==> src/rtl/la_capture_pkg.sv <==
// la_capture_pkg
//   Shared definitions for the logic-analyser capture engine:
//   - state_e     : capture FSM states
//   - trig_mode_t : trigger mode encoding (TRIG_LEVEL/RISE/CHANGE/NOW)
package la_capture_pkg;

    typedef enum logic [2:0] {
        ST_IDLE  = 3'd0,
        ST_FILL  = 3'd1,
        ST_ARMED = 3'd2,
        ST_POST  = 3'd3,
        ST_DONE  = 3'd4
    } state_e;

    typedef logic [1:0] trig_mode_t;

    localparam trig_mode_t TRIG_LEVEL  = 2'd0;  // masked equality
    localparam trig_mode_t TRIG_RISE   = 2'd1;  // transition into masked equality
    localparam trig_mode_t TRIG_CHANGE = 2'd2;  // any change on masked bits
    localparam trig_mode_t TRIG_NOW    = 2'd3;  // first armed sample

endpackage

==> src/rtl/la_capture_ram.sv <==
// la_capture_ram
//   Simple dual-port sample buffer: one write port, one registered read
//   port, no reset so it maps onto block RAM.
//   Ports:
//     clk    - clock
//     we     - write enable
//     waddr  - write address
//     wdata  - write data
//     raddr  - read address
//     rdata  - mem[raddr], one cycle after raddr is presented
module la_capture_ram #(
    parameter int DATA_W = 16,
    parameter int ADDR_W = 8
) (
    input  logic              clk,
    input  logic              we,
    input  logic [ADDR_W-1:0] waddr,
    input  logic [DATA_W-1:0] wdata,
    input  logic [ADDR_W-1:0] raddr,
    output logic [DATA_W-1:0] rdata
);

    logic [DATA_W-1:0] mem [2**ADDR_W];
    logic [DATA_W-1:0] rdata_q;

    always_ff @(posedge clk) begin
        if (we) begin
            mem[waddr] <= wdata;
        end
        rdata_q <= mem[raddr];
    end

    assign rdata = rdata_q;

endmodule

==> src/rtl/la_capture_core.sv <==
// la_capture_core
//   Capture engine: pre-trigger fill, masked trigger compare (level, rise,
//   change, immediate), post-trigger fill, and readback of the circular
//   buffer.
//   Ports:
//     clk, rst                  - clock, synchronous active-high reset
//     run, abort                - start capture / return to IDLE
//     cqual                     - sample qualifier
//     data_in                   - probe data
//     trig_mask/value/mode      - trigger configuration (latched on run)
//     pre_count                 - samples kept before the trigger (latched)
//     armed, triggered, done    - registered status flags
//     trig_addr, start_addr     - trigger sample / oldest sample address
//     rd_addr, rd_data          - readback port, one-cycle latency
module la_capture_core
    import la_capture_pkg::*;
#(
    parameter int DATA_W = 16,
    parameter int ADDR_W = 8
) (
    input  logic              clk,
    input  logic              rst,
    input  logic              run,
    input  logic              abort,
    input  logic              cqual,
    input  logic [DATA_W-1:0] data_in,
    input  logic [DATA_W-1:0] trig_mask,
    input  logic [DATA_W-1:0] trig_value,
    input  logic [1:0]        trig_mode,
    input  logic [ADDR_W-1:0] pre_count,
    output logic              armed,
    output logic              triggered,
    output logic              done,
    output logic [ADDR_W-1:0] trig_addr,
    output logic [ADDR_W-1:0] start_addr,
    input  logic [ADDR_W-1:0] rd_addr,
    output logic [DATA_W-1:0] rd_data
);

    localparam logic [ADDR_W-1:0] ONE = ADDR_W'(1);

    function automatic logic masked_eq(input logic [DATA_W-1:0] a,
                                       input logic [DATA_W-1:0] b,
                                       input logic [DATA_W-1:0] mask);
        return ((a ^ b) & mask) == '0;
    endfunction

    state_e            state_q, state_d;
    logic [DATA_W-1:0] mask_q, mask_d;
    logic [DATA_W-1:0] value_q, value_d;
    trig_mode_t        mode_q, mode_d;
    logic [ADDR_W-1:0] pre_q, pre_d;
    logic [ADDR_W-1:0] wr_ptr_q, wr_ptr_d;
    logic [ADDR_W-1:0] fill_q, fill_d;
    logic [ADDR_W-1:0] post_q, post_d;
    logic [DATA_W-1:0] prev_q, prev_d;
    logic              prev_m_q, prev_m_d;
    logic              prev_valid_q, prev_valid_d;
    logic              armed_q, armed_d;
    logic              triggered_q, triggered_d;
    logic              done_q, done_d;
    logic [ADDR_W-1:0] trig_addr_q, trig_addr_d;
    logic [ADDR_W-1:0] start_addr_q, start_addr_d;
    logic              rd_en_q, rd_en_d;

    logic              start;
    logic              we;
    logic              cur_m;
    logic              hit_cond;
    logic              hit;
    logic [DATA_W-1:0] ram_rdata;

    // run is only honoured from IDLE/DONE, and abort always wins
    assign start = run && !abort && (state_q == ST_IDLE || state_q == ST_DONE);
    assign we    = cqual && !abort &&
                   (state_q == ST_FILL || state_q == ST_ARMED || state_q == ST_POST);

    // Trigger compare on the incoming sample against latched configuration
    always_comb begin
        cur_m = masked_eq(data_in, value_q, mask_q);
        case (mode_q)
            TRIG_LEVEL:  hit_cond = cur_m;
            TRIG_RISE:   hit_cond = cur_m && prev_valid_q && !prev_m_q;
            TRIG_CHANGE: hit_cond = prev_valid_q && !masked_eq(data_in, prev_q, mask_q);
            default:     hit_cond = 1'b1;
        endcase
        hit = we && (state_q == ST_ARMED) && hit_cond;
    end

    // Next-state logic
    always_comb begin
        state_d = state_q;
        if (abort) begin
            state_d = ST_IDLE;
        end else begin
            case (state_q)
                ST_IDLE, ST_DONE: begin
                    if (run) state_d = (pre_count == '0) ? ST_ARMED : ST_FILL;
                end
                ST_FILL: begin
                    if (we && (fill_q + ONE) == pre_q) state_d = ST_ARMED;
                end
                ST_ARMED: begin
                    // ~pre_q is DEPTH-1-pre_count: the post-trigger sample count
                    if (hit) state_d = (~pre_q == '0) ? ST_DONE : ST_POST;
                end
                ST_POST: begin
                    if (we && post_q == ONE) state_d = ST_DONE;
                end
                default: state_d = ST_IDLE;
            endcase
        end
    end

    // Datapath and registered flag outputs
    always_comb begin
        mask_d       = mask_q;
        value_d      = value_q;
        mode_d       = mode_q;
        pre_d        = pre_q;
        wr_ptr_d     = wr_ptr_q;
        fill_d       = fill_q;
        post_d       = post_q;
        prev_d       = prev_q;
        prev_m_d     = prev_m_q;
        prev_valid_d = prev_valid_q;
        trig_addr_d  = trig_addr_q;
        start_addr_d = start_addr_q;
        rd_en_d      = 1'b1;

        if (start) begin
            mask_d       = trig_mask;
            value_d      = trig_value;
            mode_d       = trig_mode;
            pre_d        = pre_count;
            wr_ptr_d     = '0;
            fill_d       = '0;
            prev_valid_d = 1'b0;
        end

        if (we) begin
            wr_ptr_d     = wr_ptr_q + ONE;
            prev_d       = data_in;
            prev_m_d     = cur_m;
            prev_valid_d = 1'b1;
            if (state_q == ST_FILL) fill_d = fill_q + ONE;
            if (state_q == ST_POST) post_d = post_q - ONE;
        end

        if (hit) begin
            trig_addr_d  = wr_ptr_q;
            start_addr_d = wr_ptr_q - pre_q;
            post_d       = ~pre_q;
        end

        armed_d     = (state_d == ST_ARMED);
        triggered_d = (state_d == ST_POST) || (state_d == ST_DONE);
        done_d      = (state_d == ST_DONE);
    end

    // Control registers
    always_ff @(posedge clk) begin
        if (rst) begin
            state_q      <= ST_IDLE;
            armed_q      <= 1'b0;
            triggered_q  <= 1'b0;
            done_q       <= 1'b0;
            trig_addr_q  <= '0;
            start_addr_q <= '0;
            prev_valid_q <= 1'b0;
            rd_en_q      <= 1'b0;
        end else begin
            state_q      <= state_d;
            armed_q      <= armed_d;
            triggered_q  <= triggered_d;
            done_q       <= done_d;
            trig_addr_q  <= trig_addr_d;
            start_addr_q <= start_addr_d;
            prev_valid_q <= prev_valid_d;
            rd_en_q      <= rd_en_d;
        end
    end

    // Data registers, always loaded on run before use
    always_ff @(posedge clk) begin
        mask_q   <= mask_d;
        value_q  <= value_d;
        mode_q   <= mode_d;
        pre_q    <= pre_d;
        wr_ptr_q <= wr_ptr_d;
        fill_q   <= fill_d;
        post_q   <= post_d;
        prev_q   <= prev_d;
        prev_m_q <= prev_m_d;
    end

    la_capture_ram #(
        .DATA_W(DATA_W),
        .ADDR_W(ADDR_W)
    ) u_ram (
        .clk   (clk),
        .we    (we),
        .waddr (wr_ptr_q),
        .wdata (data_in),
        .raddr (rd_addr),
        .rdata (ram_rdata)
    );

    assign armed      = armed_q;
    assign triggered  = triggered_q;
    assign done       = done_q;
    assign trig_addr  = trig_addr_q;
    assign start_addr = start_addr_q;
    // RAM output is not reset; hold rd_data at zero until reset is released
    assign rd_data    = rd_en_q ? ram_rdata : '0;

endmodule

==> config.mk <==
export PLATFORM = ihp-sg13g2
export DESIGN_NAME = la_capture_core
export DESIGN_NICKNAME = d
export VERILOG_FILES = /design/src/rtl/la_capture_pkg.sv /design/src/rtl/la_capture_ram.sv /design/src/rtl/la_capture_core.sv
export SDC_FILE = /design/constraint.sdc
export NUM_CORES = 2
export LEC_CHECK = 0
export BUFFER_PORTS_ARGS = -buffer_cell sg13g2_buf_2
export CORE_UTILIZATION = 40
export CTS_CLUSTER_SIZE = 7
export DETAILED_ROUTE_END_ITERATION = 8
export PLACE_DENSITY = 0.64
export SLEW_MARGIN = 20
export SYNTH_ARGS = -nofsm -noshare
export SYNTH_HDL_FRONTEND = slang
export SYNTH_SLANG_ARGS = --single-unit
export TNS_END_PERCENT = 30
==> constraint.sdc <==
create_clock -name clk -period 1.6 [get_ports clk]
set_input_delay 0.08 -clock clk [delete_from_list [all_inputs] [get_ports clk]]
set_output_delay 0.08 -clock clk [all_outputs]
set_load 0.01 [all_outputs]
==> results.txt <==
----------------------------------------------------
[Critical path]
  Worst Setup Path Type ... in2reg
  Launch instance of the worst register-to-register path ... u_ram.mem[7][12]$_DFFE_PP_
  WP buf/inv ... 6
  Critical path's largest stage delay ... 0.50 ns
  Number of cells traversed by the worst register-to-register path ... 9
  Largest fanout on the critical path ... 8
  Crit. path cell count ... 13
  R2R setup slack ... -0.15 ns
  Endpoint kind of the worst setup timing path ... register
  Arrival @ worst endpoint ... 2.43 ns
  Terminus of the critical flop-to-flop path ... u_ram.rdata[12]$_DFF_P_
  Highest-delay cell along the critical path ... sg13g2_dlygate4sd3_1
  Required arrival time at the worst endpoint ... 2.06 ns
  Critical path startpoint category ... input pin
  Crit path from ... data_in[6]
  Critical-path cell list ... dlygate4sd3_1, buf_2, dlygate4sd3_1, buf_2, xor2_1, a22oi_1, nand4_1, o21ai_1, a221oi_1, buf_4, buf_1, a221oi_1, and2_1
  Gate family responsible for the most delay along the worst path ... buffers and inverters

[Status]
  Violations in the final reports ... fanout limit, setup timing
  Run status ... complete, but fails checks

[STA]
  Number of hold violations in the final report ... 0
  Worst clock skew on the final layout ... 0.0245 ns
  Slew Viols, Final ... 0
  Maximum frequency from static timing analysis ... 0.508 GHz
  Final cycle utilization of the critical path ... 1.23
  Max-fanout violation count ... 5
  RSZ-0062 raised after global routing ... true
  Slew at the pin closest to its max-slew limit ... 0.598 ns
  Setup violation total in the final timing report ... 4089
  Final critical-path setup slack ... -0.369 ns
  Relative slew slack ... 0.761
  Shortest clock period the worst path allows after layout ... 1.97 ns
  Worst hold slack ... 0.280 ns

[Detailed routing]
  Vias per cell ... 6.15
  Metal4 WL post-DR ... 28.0 mm
  Antenna viol nets, final ... 0
  Via count of the routed design ... 124000
  Total length of routed wires ... 881 mm
  Detailed Route Iter0 Violations ... 7355
  Routed length on Metal3 ... 416 mm
  DRC violation count after routing ... 0
  Routed wire per std cell ... 43.8 um
  Routed length on Metal2 ... 436 mm
  Iteration count of the initial detailed-routing pass ... 5
  Highest routed metal layer ... Metal5

[Pwr]
  Largest vdd supply drop ... 23.1 mV
  Power share of the clock group ... 0.419
  Reported net switching power ... 0.0421 W
  Internal power component ... 0.225 W
  Power per unit of standard cell area ... 573 nW/um^2
  Post-layout power ... 0.267 W
  Sequential group share of total power ... 0.539
  Leakage power summed over all cells ... 31300 nW
  Fraction of power spent switching nets ... 0.158
  Proportion of power drawn by combinational gates ... 0.043

[Global routing]
  Maximum number of pins on one net before global-route repair ... 17
  Overall global routing resource usage ... 0.113
  Total congestion overflow after global routing ... 0
  Antenna violations before repair ... 26
  First-pass GRT wire length ... 1210 mm
  Vias in the first global route ... 132000

[Finish]
  Cell Count, Final, Fillers Out ... 20100
  Final Util ... 0.517
  Area of all placed cells without fillers ... 466000 um^2
  Share of final-layout standard cells stronger than drive strength 1 ... 0.165
  Final net count ... 20100
  Most used cells in the layout excluding fill and tap cells ... 4224 x sg13g2_mux2_1, 4218 x sg13g2_tiehi, 4208 x sg13g2_dfrbpq_1
  Commonest non-fill, non-tap cell in the layout ... sg13g2_mux2_1
  Area overhead of the layout relative to synthesis ... 28.8%

[Yosys]
  Gate Count Post-Synth ... 12800
  Cell Area, Synth ... 362000 um^2
  Number of warnings issued by yosys ... 1
  Most used DFF post-synth ... sg13g2_dfrbpq_1
  Mean area per synthesized cell ... 28.2 um^2
  Count of cell types in the netlist ... 38
  Fraction of the yosys area taken by sequential cells ... 0.571
  Register bit total from synthesis ... 4218

[Clock network]
  Root buf cell ... sg13g2_buf_16
  Clock latency reported for the late side of the worst-skew pair ... 0.58 ns
  H-tree Lvls ... 7
  Register clock-pin slew on the reported worst setup and hold paths ... 0.02 ns
  Number of CTS-inserted buffers ... 801
  Number of sinks handled by clock tree synthesis ... 4218
  TritonCTS clock tree ... done
  Max Root-Sink Buffers ... 5

[Placement]
  Dpl hpwl ... 687 mm
  Global placement routability congestion ... 0.499
  Number of placed cells counting well taps ... 19000
  Post-DP Area ... 417000 um^2
  Count of port buffers added during placement ... 105

[Floorplan]
  Effective utilization at floorplan ... 0.401
  Die Span Y ... 986 um
  Die Span X ... 986 um
  Area of the die ... 973000 um^2
  TAP cells ... 0
  Number of placement rows ... 251
  Boundary Pins ... 106
  CORE AREA ... 902000 um^2

[Min path]
  Hold path startpoint ... prev_m_q$_DFFE_PP_
  Worst hold path stage count ... 2
  End point of the most critical hold path ... prev_m_q$_DFFE_PP_
  Worst min-delay path class ... reg2reg

[Flow run]
  Max-cap violations ... 0

----------------------------------------------------
-- worst max-delay path by stage --
stage | slack, ns | endpoint
5_1_grt | -0.32 | u_ram.mem[87][2]$_DFFE_PP_
3_5_place_dp | -1.31 | u_ram.rdata[12]$_DFF_P_
3_3_place_gp | -1.26 | u_ram.rdata[14]$_DFF_P_
2_1_floorplan | 0.08 | u_ram.rdata[12]$_DFF_P_
4_1_cts | -0.22 | u_ram.rdata[14]$_DFF_P_
6_report | -0.37 | armed$_SDFF_PP0_
-- worst min-delay path, delay by kind of cell (launching register included) --
family / cells / cell delay [ns]
AND/OR/NAND/NOR: 1 / 0.03
flip-flops: 1 / 0.17
AO/OA/AOI/OAI: 1 / 0.04
-- through the flow --
step | setup TNS [ns] | setup slack, ns
CTS | -140.05 | -0.223
global placement | -343.83 | -1.26
floorplan | 0 | 0.0768
finish | -694.65 | -0.369
global route | -552.44 | -0.317
detailed placement | -310.84 | -1.31
-- area by class of cell --
class / instances / area [um^2]
repair buffers: 3746 / 56900
multi-input cells: 7037 / 134000
fillers: 45500 / 436000
diodes: 14 / 76.2
clock inverters: 2 / 14.5
clock buffers: 839 / 38000
inverters: 27 / 156
flip-flops and latches: 4218 / 207000
tie cells: 4218 / 30600
-- flip-flops by register name, summed over array words and instances, names as in the netlist, 2 cells and up --
register	count
u_ram.mem	4096
prev_q	16
fill_q	8
trig_addr	8
u_ram.rdata	16
post_q	8
start_addr	8
value_q	16
wr_ptr_q	8
mode_q	2
mask_q	16
pre_q	8
state_q	3
-- logic make-up after synthesis --
kind of cell,Yosys count,synth area share
AO/OA/AOI/OAI,694,0.0196
XOR/XNOR,48,0.00192
buffers and inverters,1584,0.0616
flip-flops,4218,0.571
multiplexers,5265,0.321
other,1,0.0000200
AND/OR/NAND/NOR,1030,0.0250
-- Yosys cell counts (95+ instances only) --
cell type	instances	share of area
sg13g2_a21oi_1	133	0.0033
sg13g2_a22oi_1	373	0.011
sg13g2_buf_1	588	0.012
sg13g2_buf_2	192	0.0048
sg13g2_buf_4	426	0.017
sg13g2_buf_8	273	0.018
sg13g2_dfrbpq_1	4218	0.57
sg13g2_mux2_1	4226	0.21
sg13g2_mux4_1	1039	0.11
sg13g2_nand2_1	310	0.0062
sg13g2_nand2b_1	95	0.0024
sg13g2_nor2_1	163	0.0033
sg13g2_o21ai_1	155	0.0039
-- power by group through the flow --
stage | combinational (W) | sequential, W | clock, W
floorplan | 0.00667 | 0.145 | 0
global placement | 0.0108 | 0.145 | 0
detailed placement | 0.0108 | 0.145 | 0
CTS | 0.0111 | 0.144 | 0.112
global route | 0.0121 | 0.144 | 0.116
finish | 0.0114 | 0.144 | 0.112
-- routing by layer --
layer   vias to the layer above  track usage
Metal1                    62100            -
Metal2                    58900        0.255
Metal3                     2571        0.196
Metal4                       77      0.00379
Metal5                        -     0.000274
-- what timing repair did --
item / 4_1_cts / 5_1_grt
pin swaps: 86 / 54
hold endpoints to repair: 273 / 0
setup buffers: 63 / 111
resized for setup: 461 / 450
hold buffers: 119 / 0
endpoints found under the setup margin: 2682 / 3872
No activity file was read; power rests on OpenSTA's default activity.
